### src/rtl/mem_pkg.sv
// Shared definitions for the memory arbiter.
//   PORT_DATA / PORT_FETCH : requester indices (LSU side, instruction-fetch side)
//   rsp_stage_t            : registered response-stage state
//   in_range()             : true when a byte address fits in an ADDR_W-bit memory
package mem_pkg;

  localparam logic PORT_DATA  = 1'b0;
  localparam logic PORT_FETCH = 1'b1;

  typedef struct packed {
    logic valid;
    logic port;
    logic is_read;
    logic err;
  } rsp_stage_t;

  // Every address bit at or above aw must be zero.
  function automatic logic in_range(input logic [31:0] addr, input int unsigned aw);
    return (addr >> aw) == 32'd0;
  endfunction

endpackage

### src/rtl/mem_arb_sel.sv
// Two-way combinational grant selector.
//   req_i  : per-port request (bit n = port n)
//   prio_i : port that wins when both request (tie to 0 for fixed priority)
//   gnt_o  : one-hot/zero grant
// A lone requester is always granted; prio_i only breaks ties.
module mem_arb_sel (
  input  logic [1:0] req_i,
  input  logic       prio_i,
  output logic [1:0] gnt_o
);

  always_comb begin
    gnt_o = req_i;
    if (req_i == 2'b11) begin
      gnt_o = prio_i ? 2'b10 : 2'b01;
    end
  end

endmodule

### src/rtl/mem_arbiter.sv
// Two-requester arbiter/sequencer in front of a single-port mem_block with a
// 1-cycle registered read. Port 0 = data/LSU, port 1 = instruction fetch.
//
// Build option: define MEM_ARBITER_RR_EN for round-robin tie-breaking;
// otherwise port 0 wins every contention and no pointer register is built.
//
// Ports:
//   clk, rst_n_i                 clock, asynchronous active-low reset
//   req_valid_i / req_we_i       per-port valid and write-enable
//   req_addr{0,1}_i              per-port byte address
//   req_wdata{0,1}_i             per-port write data
//   req_mask{0,1}_i              per-port byte mask
//   gnt_o                        request of port n accepted this cycle
//   rsp_valid_o / rsp_err_o      response pulse one cycle after grant, error flag
//   rsp_rdata_o                  read data for in-range reads, else 0
//   mem_addr_o .. mem_re_o       command to mem_block
//   mem_rdata_i                  mem_block rd_data (registered read result)
module mem_arbiter
  import mem_pkg::*;
#(
  parameter int unsigned DEPTH  = 512,
  parameter int unsigned WIDTH  = 4,
  parameter int unsigned ADDR_W = $clog2(DEPTH * WIDTH)
) (
  input  logic              clk,
  input  logic              rst_n_i,
  input  logic [1:0]        req_valid_i,
  input  logic [1:0]        req_we_i,
  input  logic [31:0]       req_addr0_i,
  input  logic [31:0]       req_addr1_i,
  input  logic [31:0]       req_wdata0_i,
  input  logic [31:0]       req_wdata1_i,
  input  logic [WIDTH-1:0]  req_mask0_i,
  input  logic [WIDTH-1:0]  req_mask1_i,
  output logic [1:0]        gnt_o,
  output logic [1:0]        rsp_valid_o,
  output logic              rsp_err_o,
  output logic [31:0]       rsp_rdata_o,
  output logic [ADDR_W-1:0] mem_addr_o,
  output logic [31:0]       mem_wdata_o,
  output logic [WIDTH-1:0]  mem_mask_o,
  output logic              mem_we_o,
  output logic              mem_re_o,
  input  logic [31:0]       mem_rdata_i
);

  logic [1:0]       req_act;
  logic [1:0]       gnt;
  logic             prio;
  logic             sel_port;
  logic             sel_we;
  logic             sel_ok;
  logic [31:0]      sel_addr;
  logic [31:0]      sel_wdata;
  logic [WIDTH-1:0] sel_mask;
  rsp_stage_t       rsp_d, rsp_q;

  // Requests are masked while reset is held so every output reads 0.
  assign req_act = rst_n_i ? req_valid_i : 2'b00;

  mem_arb_sel u_sel (
    .req_i  (req_act),
    .prio_i (prio),
    .gnt_o  (gnt)
  );

  assign gnt_o = gnt;

`ifdef MEM_ARBITER_RR_EN
  // Port favoured on the next contention; flips away from each granted port.
  logic prio_q;

  always_ff @(posedge clk or negedge rst_n_i) begin
    if (!rst_n_i) begin
      prio_q <= PORT_DATA;
    end else if (|gnt) begin
      prio_q <= ~gnt[PORT_FETCH];
    end
  end

  assign prio = prio_q;
`else
  assign prio = PORT_DATA;
`endif

  // Command path: mux the granted port onto the mem_block interface.
  always_comb begin
    sel_port  = gnt[PORT_FETCH];
    sel_we    = sel_port ? req_we_i[1]  : req_we_i[0];
    sel_addr  = sel_port ? req_addr1_i  : req_addr0_i;
    sel_wdata = sel_port ? req_wdata1_i : req_wdata0_i;
    sel_mask  = sel_port ? req_mask1_i  : req_mask0_i;
    sel_ok    = in_range(sel_addr, ADDR_W);

    mem_addr_o  = '0;
    mem_wdata_o = '0;
    mem_mask_o  = '0;
    mem_we_o    = 1'b0;
    mem_re_o    = 1'b0;
    if (|gnt) begin
      mem_addr_o = sel_addr[ADDR_W-1:0];
      // Out-of-range requests are granted but never touch memory.
      if (sel_ok) begin
        if (sel_we) begin
          mem_we_o    = 1'b1;
          mem_wdata_o = sel_wdata;
          mem_mask_o  = sel_mask;
        end else begin
          mem_re_o = 1'b1;
        end
      end
    end
  end

  always_comb begin
    rsp_d         = '0;
    rsp_d.valid   = |gnt;
    rsp_d.port    = sel_port;
    rsp_d.is_read = (|gnt) & ~sel_we;
    rsp_d.err     = (|gnt) & ~sel_ok;
  end

  always_ff @(posedge clk or negedge rst_n_i) begin
    if (!rst_n_i) begin
      rsp_q <= '0;
    end else begin
      rsp_q <= rsp_d;
    end
  end

  // Response outputs; rd_data arrives from mem_block in the same cycle as rsp_q.
  always_comb begin
    rsp_valid_o = 2'b00;
    rsp_err_o   = 1'b0;
    rsp_rdata_o = '0;
    if (rsp_q.valid) begin
      rsp_valid_o = (rsp_q.port == PORT_FETCH) ? 2'b10 : 2'b01;
      rsp_err_o   = rsp_q.err;
      if (rsp_q.is_read && !rsp_q.err) begin
        rsp_rdata_o = mem_rdata_i;
      end
    end
  end

endmodule

### config.mk
export PLATFORM = ihp-sg13g2
export DESIGN_NAME = mem_arbiter
export DESIGN_NICKNAME = d
export VERILOG_FILES = /design/src/rtl/mem_pkg.sv /design/src/rtl/mem_arb_sel.sv /design/src/rtl/mem_arbiter.sv
export SDC_FILE = /design/constraint.sdc
export NUM_CORES = 1
export LEC_CHECK = 0
export BUFFER_PORTS_ARGS = -buffer_cell sg13g2_buf_2
export CAP_MARGIN = 40
export CORE_UTILIZATION = 32
export CTS_CLUSTER_SIZE = 6
export DETAILED_ROUTE_END_ITERATION = 12
export GPL_TIMING_DRIVEN = 0
export PLACE_DENSITY = 0.93
export SYNTH_ARGS = -nofsm -noshare
export SYNTH_HDL_FRONTEND = slang
export SYNTH_SLANG_ARGS = --single-unit
### constraint.sdc
create_clock -name clk -period 0.9 [get_ports clk]
set_input_delay 0.045 -clock clk [delete_from_list [all_inputs] [get_ports clk]]
set_output_delay 0.045 -clock clk [all_outputs]
set_load 0.02 [all_outputs]
After elaboration in Yosys (flattened, before gate mapping)
Cells that the tools add are included.
W data, S select, Z words.
{"block": "classes", "bitwise": 4, "n_eq_ne": 1, "reduce_logical": 4, "muxes": 24}
{"op": "$mux W32", "count": 7}
{"op": "$logic_not A32 Y1", "count": 1}
{"op": "$mux W4", "count": 4}
{"op": "$mux W11", "count": 1}
{"op": "$mux W1", "count": 8}
{"op": "$mux W2", "count": 4}
{"op": "$and A1 B1 Y1", "count": 2}
{"op": "$eq A2 B2 Y1 const B", "count": 1}
{"op": "$not A1 Y1", "count": 2}
{"op": "$reduce_or A2 Y1", "count": 1}
{"op": "$logic_and A1 B1 Y1", "count": 1}
{"op": "$logic_not A1 Y1", "count": 1}
{"block": "totals", "regBits": 4, "wordCells": 37, "input_bits": 174, "output_inout_bits": 86}

Longest topological paths before layout
Gate-level depths: netlist of the first run.
{"block": "depth", "word_depth": 7, "mapped_depth": 7, "mapped_depth_nobuf": 4}

By module
A second synthesis of the first run with hierarchy kept.
{"block": "hier_totals", "cells_unflattened": 231, "area_unflattened_um2": 2344.2}
{"mod": "mem_arbiter", "seq_area_each_um2": 196.0, "n_inst": 1, "cells_each": 227, "area_each_um2": 2311.5}
{"mod": "mem_arb_sel", "seq_area_each_um2": 0.0, "n_inst": 1, "cells_each": 4, "area_each_um2": 32.7}

Worst setup path after synthesis of the first run
OpenSTA, ideal clock, no wires.
{"block": "synth_path", "path_kind": "in2out", "from": "input req_valid_i[0]", "to": "output mem_we_o", "t_required_ps": 855, "path_buffers": 2, "cell_stages": 6, "t_arrival_ps": 838, "slack_ps": 17, "cell_sequence": "nand3b_1 mux2_1 buf_4 buf_2 inv_1 nor3_1"}
{"block": "synth_via", "elab_chain_len": 7, "elab_cells_between_ends": 10, "classes_between": "1 x eq/ne; 7 x mux; 2 x reduce/logical"}
{"element": "from (decl)", "line_no": "mem_arbiter.sv:27", "source": "input logic [1:0] req_valid_i,"}
{"element": "$mux W2 *", "line_no": "mem_arbiter.sv:59", "source": "assign req_act = rst_n_i ? req_valid_i : 2'b00;"}
{"element": "$eq A2 B2 Y1", "line_no": "mem_arb_sel.sv:14", "source": "if (req_i == 2'b11) begin"}
{"element": "$mux W2 *", "line_no": "mem_arb_sel.sv:14"}
{"element": "$mux W32 / $mux W1 (equally long branches)", "line_no": "mem_arbiter.sv:90, mem_arbiter.sv:89"}
{"element": "$logic_not A32 Y1 / $mux W1 (equally long branches)", "line_no": "mem_pkg.sv:19, mem_arbiter.sv:104"}
{"element": "$mux W1", "line_no": "mem_arbiter.sv:103", "source": "if (sel_ok) begin"}
{"element": "$mux W1 *", "line_no": "mem_arbiter.sv:100", "source": "if (|gnt) begin"}
{"element": "to (decl)", "line_no": "mem_arbiter.sv:42", "source": "output logic mem_we_o,"}
Every way passes the cells marked *; elsewhere a longest branch is shown, timed or not.

Final worst setup path of the first run
{"block": "layout_path", "from": "input req_valid_i[1]", "to": "output mem_we_o"}
The elaborated chain is that of the path after synthesis.

==> flow_summary.yaml, run 1 <==
outcome:
  outcome: "finished with violations"
  violations: "setup timing"
floorplan:
  die_area_um2: 15700
  tap_cells: 0
  ios: 260
  rows: 23
  die_h_um: 125
  coreArea_um2: 7800
  die_w_um: 125
  start_util_pct: 33.3
placed_design:
  dp_hpwl_um: 12700
  numPlacedInstances: 506
  gp_congestion: 0.621
  dpl_worst_slack_ps: -849
  port_buffers: 259
setup_path:
  cp.required_ps: 850
  start_kind: "input pin"
  cp_slowest_cell: "nand3b_1"
  arrival_ps: 1170
  worstPathMaxFanout: 8
  crit_type: "input pin to primary output"
  path_cells: "buf_2 -> nand3b_1 -> buf_1 -> mux2_1 -> buf_8 -> buf_16 -> buf_16 -> buf_16 -> buf_1 -> inv_2 -> nor3_2 -> buf_2"
  crit_top_cell: "buf_16"
  critPathCaptureType: "primary output"
  slowest_delay_ps: 160
cells_and_area:
  largest_reg_flops: 4
  layout-drive-gt1-share_pct: 64.0
  final_cells: 534
  largestRegisters: "rsp_q: 4 flops"
  final_common_cell: "buf_2"
  layout.nets: 710
  final_cell_mix: "buf_2 (236), buf_8 (45), mux2_1 (37)"
  antenna-diode-count: 0
  top_register: "rsp_q"
  areaGrowthSynthToFinish_pct: 161
timing:
  worst_pin_slew_ps: 256
  fin_crit_ps: 1220
  setup_violations: 70
  period_share_pct: 135
  timing_hold_violations_final: 0
  rsz0062_at_grt: "yes"
  setup_ws_ps: -316
  drv_slew: 0
  timing.fmax_mhz: 822
  timing.slew.headroom_pct: 89.8
  drv_fanout: 0
detailed_routing:
  vias_per_cell: 5.83
  wl_metal2_um: 9000
  routedWlPerCell_um: 35.5
  metal4WireLength_um: 1900
  dr_total_vias: 3112
  drt_iter0_markers: 275
  routed_wl_um: 19000
  drtPass1Iterations: 4
  final_antenna_net_count: 0
  drc_errors: 0
  wl_metal3_um: 8030
cts:
  clk_path_buf_depth: 2
  cts_tree: "built"
  cts-root-buf: "buf_4"
  htreeDepth: 1
  path_clk_slew_ps: 30
  numCtsBuffers: 3
  cts.sinks: 4
power_and_ir_drop:
  sw_frac_of_total_pct: 30.2
  power_mw: 1.33
  clockPowerShare_pct: 13.5
  power.density_nw_per_um2: 195
  p_leak_nw: 172
  comb_power_share_pct: 67.2
  peakVddDrop_mv: 2.40
  p_seq_share_pct: 19.3
  p_int_mw: 0.926
  p_sw_mw: 0.401
synth:
  synth.largest_area_cell: "mux2_1"
  avgSynthCellArea_um2: 11.6
  syn-num-nets: 398
  yosysWarningCount: 1
  post_synth_num_cell_types: 21
  yosysSeqAreaShare_pct: 7.53
  ys_ff_latch: 4
  netlist_instances: 224
  netlist.area_leader.share_pct: 25.8
  synthTopCellsByArea: "mux2_1 (26%), and2_1 (13%), nand3_1 (13%)"
  synth_area_um2: 2600
global_route:
  grt_pass1_vias: 2813
  track_usage_pct: 13.4
  grt_pass1_wl_um: 22700
  grt_max_degree: 9
  antenna_found_initial: 0
  grt_overflow_total: 0
run:
  maxCapViolCount: 0
worst_hold_path:
  hp-class: "input pin to async pin"
==> Yosys cell counts (all sizes together) <==
cell type	instances
o21ai	1
and3	1
and2	36
nor3	3
mux2	37
a22oi	12
buf	24
inv	3
and4	3
nand3	36
dfrbpq	4
nor2	40
nand2	1
nor2b	14
nor4	8
nand3b	1
==> layer usage <==
layer | GRT usage [%] | share of wire [%] | vias to the layer above
Metal2 | 35.3 | 47 | 1468
Metal4 | 1.00 | 10 | 4
Metal5 | 0 | 0.17 | -
Metal3 | 19.5 | 42 | 239
Metal1 | - | - | 1401
==> final timing paths <==
kind                                start        to  slack (ps)
max                        req_valid_i[1]  mem_we_o        -320
min                               rst_n_i  rsp_q[3]         230
max in group asynchronous         rst_n_i  rsp_q[1]         650
min in group clk                  rst_n_i  rsp_q[1]         230
==> layout make-up <==
cell class,instances,area [µm²]
timing repair buffer,309,3870
multi-input combinational,193,2220
fill,225,1000
buffer,22,454
sequential,4,198
clock buffer,3,43.5
inverter,3,20.0
==> logic make-up after synthesis <==
logic type      after synthesis  share of synthesized area (%)
compound gates               13                           5.35
mux                          37                           25.8
simple gates                143                           49.9
buf+inv                      27                           11.4
flops                         4                           7.53
==> timing repair <==
item	in CTS	in global routing
setup endpoints to repair	72	80
resized for setup	90	63
hold buffers	0	0
setup buffers	16	14
pin swaps	38	49
==> worst max-delay path: cells and delay by family <==
family	cells	cell delay (ps)
multiplexers	1	160
buffers and inverters	9	720
AND/OR/NAND/NOR	2	250
==> stage by stage <==
stage,util [%],TNS [ps],hold slack (ps),cell area (µm²)
6_report,87.2,-12280,225,6800
5_1_grt,87.2,-16930,225,6800
4_1_cts,78.3,-9470,215,6110
3_5_place_dp,65.6,-29730,300,5120
3_3_place_gp,63.5,-8240,298,4950
2_1_floorplan,-,0,142,2600
==> power by group through the flow <==
stage | sequential [mW] | combinational (mW) | clock (mW)
after floorplan | 0.254 | 0.264 | 0
after global placement | 0.254 | 0.577 | 0
after detailed placement | 0.255 | 0.615 | 0
after CTS | 0.254 | 0.754 | 0.166
after global routing | 0.256 | 0.935 | 0.195
final | 0.256 | 0.891 | 0.180
Note: power is estimated with default switching activity, not from simulation.
==> run 2, diff against run 1 <==
--- a/config.mk
+++ b/config.mk
@@ -7,10 +7,11 @@
 export LEC_CHECK = 0
 export BUFFER_PORTS_ARGS = -buffer_cell sg13g2_buf_2
 export CAP_MARGIN = 40
-export CORE_UTILIZATION = 32
+export CELL_PAD_IN_SITES_DETAIL_PLACEMENT = 0
+export CELL_PAD_IN_SITES_GLOBAL_PLACEMENT = 1
+export CORE_UTILIZATION = 19
 export CTS_CLUSTER_SIZE = 6
 export DETAILED_ROUTE_END_ITERATION = 12
-export GPL_TIMING_DRIVEN = 0
 export PLACE_DENSITY = 0.93
 export SYNTH_ARGS = -nofsm -noshare
 export SYNTH_HDL_FRONTEND = slang
==> run 2 against run 1 <==
  * The flow still finishes with violations (setup timing)
  * Maximum frequency grew 9.1%
  * Highest routed layer is now Metal4
  * Clock-buffer cell count stayed put
  * Critical path type unchanged
  * Worst setup slack better by 100 ps
  * Global-route usage decreased by 5.4 points
  * Sequential power hardly changed
  * Hold slack better by 77 ps
==> flow_summary.yaml, run 2 (synthesis results as in run 1) <==
outcome:
  outcome: "finished with violations"
  violations: "setup timing"
global_route:
  grt_pass1_vias: 2620
  grt_pass1_wl_um: 20700
  track_usage_pct: 8.00
  grt_max_degree: 9
  antenna_found_initial: 0
  grt_overflow_total: 0
timing:
  worst_pin_slew_ps: 170
  rsz0062_at_grt: "yes"
  fin_crit_ps: 1120
  setup_ws_ps: -215
  drv_slew: 0
  period_share_pct: 124
  drv_fanout: 0
  timing_hold_violations_final: 0
  finalSetupTns_ps: -6080
  timing.slew.headroom_pct: 93.2
  setup_violations: 38
  timing.fmax_mhz: 896
setup_path:
  critPathTopFamily: "buffers and inverters"
  path_cells: "buf_16 -> nand3b_1 -> buf_8 -> buf_16 -> buf_8 -> buf_16 -> mux2_1 -> nand3_1 -> nor2_2 -> buf_8"
  arrival_ps: 1070
  start_kind: "input pin"
  cp.buffers_inverters: 6
  critPathCaptureType: "primary output"
  cp_slowest_cell: "mux2_1"
  cp.required_ps: 850
  crit_type: "input pin to primary output"
  slowest_delay_ps: 140
  worstPathMaxFanout: 8
cts:
  clk_path_buf_depth: 2
  numCtsBuffers: 3
  cts_tree: "built"
  cts.sinks: 4
  cts-hold-fix-buffers: 0
  htreeDepth: 1
  cts-root-buf: "buf_4"
floorplan:
  ios: 260
  tap_cells: 0
  die_area_um2: 23100
  die_w_um: 152
  die_h_um: 152
  rows: 30
  coreArea_um2: 13200
  start_util_pct: 19.7
cells_and_area:
  fin_area_um2: 6860
  final_common_cell: "buf_2"
  final_cell_mix: "buf_2 (222), buf_8 (72), mux2_1 (37)"
  post-route-util_pct: 51.9
  largestRegisters: "rsp_q: 4 flops"
  largest_reg_flops: 4
  layout.nets: 706
  antenna-diode-count: 0
  layout-drive-gt1-share_pct: 65.5
  final_cells: 530
  areaGrowthSynthToFinish_pct: 164
  top_register: "rsp_q"
detailed_routing:
  vias_per_cell: 5.09
  routed_wl_um: 15800
  final_antenna_net_count: 0
  drtPass1Iterations: 4
  dr_total_vias: 2698
  drt_iter0_markers: 168
  drc_errors: 0
  routedWlPerCell_um: 29.8
placed_design:
  numPlacedInstances: 517
  port_buffers: 259
  gp_congestion: 0.639
  dpl-instance-area_um2: 5300
  dp_hpwl_um: 12800
worst_hold_path:
  hp-class: "input pin to primary output"
power_and_ir_drop:
  peakVddDrop_mv: 6.41
  p_leak_nw: 494
  power.density_nw_per_um2: 183
  power_mw: 1.25
run:
  maxCapViolCount: 0
## run 2: changes by cell type in the layout (fill, tap and decap cells not counted), moves of 6 or more
cell and delta:
nor2_2 +14, nor2_1 -14, buf_2 -14, and2_1 +6, buf_8 +27, buf_16 -8, and2_2 -6, buf_1 -6
## run 2: worst paths after layout
path	startpoint	to	cells past startpoint
hold / removal	mem_rdata_i[15]	rsp_rdata_o[15]	3
setup / recovery	req_valid_i[0]	mem_mask_o[0]	10
min in group asynchronous	rst_n_i	rsp_q[3]	3
max in group asynchronous	rst_n_i	rsp_q[0]	3
## run 2: repair_timing
item                       CTS  global route
gates resized for setup     52            95
pin swaps                   27            50
setup buffers                7             5
setup endpoints to repair   74            78
## run 2: area by class of cell
type | count | area (µm²)
Inverter | 3 | 21.8
Fill cell | 742 | 6370
Clock buffer | 3 | 43.5
Sequential cell | 4 | 198
Timing Repair Buffer | 327 | 4390
Multi-Input combinational cell | 193 | 2210
## run 2: routing by layer
layer | global-route usage [%] | part of all wire, % | wire length [µm]
Metal2 | 20.1 | 54 | 8550
Metal3 | 12.7 | 43 | 6870
Metal4 | 0 | 2.5 | 388
Metal5 | 0 | 0 | 0
## run 2: power by group
group | internal, mW | total, mW | switching, mW
clock | 0.121 | 0.166 | 0.0452
sequential | 0.251 | 0.255 | 0.00378
combinational | 0.533 | 0.832 | 0.298
## run 2: through the flow
stage / hold slack (ps) / worst slack [ps]
floorplan: 142 / 17.5
global placement: 299 / -131
detailed placement: 298 / -316
CTS: 299 / -182
global route: 309 / -261
finish: 302 / -215
==> run 3, diff against run 2 <==
--- a/config.mk
+++ b/config.mk
@@ -7,7 +7,7 @@
 export LEC_CHECK = 0
 export BUFFER_PORTS_ARGS = -buffer_cell sg13g2_buf_2
 export CAP_MARGIN = 40
-export CELL_PAD_IN_SITES_DETAIL_PLACEMENT = 0
+export CELL_PAD_IN_SITES_DETAIL_PLACEMENT = 1
 export CELL_PAD_IN_SITES_GLOBAL_PLACEMENT = 1
 export CORE_UTILIZATION = 19
 export CTS_CLUSTER_SIZE = 6
==> run 3 against run 2 <==
  * The flow still finishes with violations (setup timing)
  * Maximum frequency increased by 1.5%
  * Design area shrank 4.3%
  * Via count increased by 2.4%
  * Clock power grew 7%
  * Utilization is 2.2 points lower
  * Critical path depth up 1
  * Final cell count is 0.38% higher
  * Worst setup slack better by 17 ps
  * Largest cell class unchanged
  * Largest power group unchanged
==> flow_summary.yaml, run 3 (synthesis results as in run 1) <==
timing:
  timing.slew.headroom_pct: 92.9
  drv_slew: 0
  worst_pin_slew_ps: 177
  setup_violations: 59
  drv_fanout: 0
  period_share_pct: 122
  timing.fmax_mhz: 910
  fin_crit_ps: 1100
  rsz0062_at_grt: "yes"
  setup_ws_ps: -199
  timing_hold_violations_final: 0
detailed_routing:
  dr_total_vias: 2764
  vias_per_cell: 5.20
  routedWlPerCell_um: 34.4
  drc_errors: 0
  routed_wl_um: 18300
  drtPass1Iterations: 4
  final_antenna_net_count: 0
  drt_iter0_markers: 187
cells_and_area:
  areaGrowthSynthToFinish_pct: 152
  final_cell_mix: "buf_2 (236), buf_8 (58), mux2_1 (36), nand3_1 (36), and2_1 (29)"
  layout-drive-gt1-share_pct: 63.5
  post-route-util_pct: 49.6
  fin_area_um2: 6560
  antenna-diode-count: 0
  final_common_cell: "buf_2"
  top_register: "rsp_q"
  fill_cells: 984
  largestRegisters: "rsp_q: 4 flops"
  layout.nets: 708
  largest_reg_flops: 4
power_and_ir_drop:
  peakVddDrop_mv: 3.31
  sw_frac_of_total_pct: 28.9
  p_int_mw: 0.912
  power.density_nw_per_um2: 196
  p_seq_share_pct: 19.9
  p_sw_mw: 0.372
  p_leak_nw: 440
  clockPowerShare_pct: 13.8
  comb_power_share_pct: 66.3
setup_path:
  worstPathMaxFanout: 7
  cp_slowest_cell: "nand3b_1"
  cp.required_ps: 850
  critPathCaptureType: "primary output"
  crit_type: "input pin to primary output"
  start_kind: "input pin"
  slowest_delay_ps: 140
  crit_top_cell: "buf_8"
  arrival_ps: 1050
  path_cells: "buf_16 -> nand3b_1 -> buf_8 -> buf_8 -> and3_1 -> a22oi_1 -> buf_8 -> buf_8 -> buf_2 -> nor2_1 -> buf_2"
global_route:
  track_usage_pct: 9.10
  grt_pass1_vias: 2795
  grt_pass1_wl_um: 23300
  grt_overflow_total: 0
  grt_max_degree: 9
  antenna_found_initial: 0
worst_hold_path:
  hp-class: "input pin to primary output"
  min-delay-start: "mem_rdata_i[16]"
  min_to: "rsp_rdata_o[16]"
  holdPathStages: 3
outcome:
  outcome: "finished with violations"
  violations: "setup timing"
cts:
  cts_tree: "built"
  cts.sinks: 4
  htreeDepth: 1
  cts-hold-fix-buffers: 0
  clk_path_buf_depth: 2
  numCtsBuffers: 3
  cts-root-buf: "buf_4"
placed_design:
  gp_congestion: 0.639
  port_buffers: 259
  dp_hpwl_um: 14700
  dpl-instance-area_um2: 5300
floorplan:
  coreArea_um2: 13200
  die_w_um: 152
  rows: 30
  start_util_pct: 19.7
  die_area_um2: 23100
  ios: 260
  die_h_um: 152
  tap_cells: 0
run:
  maxCapViolCount: 0
-- run 3: layer usage --
metal / GRT usage (%) / vias up / wire length [µm]
Metal1: - / 1400 / -
Metal2: 24.3 / 1294 / 10200
Metal3: 13.5 / 70 / 7670
Metal4: 0 / 0 / 423
Metal5: 0 / - / 0
-- run 3: what timing repair did --
item	4_1_cts	5_1_grt
pin swaps	20	38
setup buffers	10	4
gates resized for setup	59	57
setup endpoints to repair	75	78
-- run 3: worst max-delay path by stage --
stage | slack, ps | start | to
finish | -200 | req_valid_i[0] | mem_wdata_o[16]
global route | -260 | req_valid_i[0] | mem_wdata_o[16]
CTS | -200 | req_valid_i[0] | mem_wdata_o[13]
detailed placement | -340 | req_valid_i[0] | mem_wdata_o[8]
global placement | -130 | req_valid_i[0] | mem_wdata_o[15]
floorplan | 20 | req_valid_i[0] | mem_we_o
-- run 3: cell type report --
| class | count | area (µm²) | area share (%) |
|---|---|---|---|
| Sequential cell | 4 | 198 | 3.01 |
| Clock buffer | 3 | 43.5 | 0.664 |
| Timing Repair Buffer | 329 | 4140 | 63.0 |
| Inverter | 3 | 16.3 | 0.249 |
| Multi-Input combinational cell | 193 | 2170 | 33.1 |
-- run 3: power groups by stage --
stage	registers, mW	clock network (mW)	logic, mW
after floorplan	0.254	0	0.264
after global placement	0.255	0	0.640
after detailed placement	0.255	0	0.670
after CTS	0.255	0.172	0.774
after global routing	0.256	0.189	0.903
final	0.255	0.178	0.852
-- run 3: through the flow --
stage               setup WS [ps]  hold slack [ps]  setup TNS (ps)  instances  power (mW)
detailed placement           -342              301           -7820        517       0.925
global route                 -256              311          -10450        532        1.35
finish                       -199              306           -6530        532        1.28
CTS                          -202              302           -6640        530        1.20
global placement             -131              299           -3480        514       0.894
floorplan                    17.5              142               0        224       0.518
-- run 3: worst max-delay path: cells and delay by family --
| kind | cells | cell delay (ps) |
|---|---|---|
| buffers and inverters | 7 | 610 |
| AND/OR/NAND/NOR | 3 | 240 |
| AO/OA/AOI/OAI | 1 | 130 |
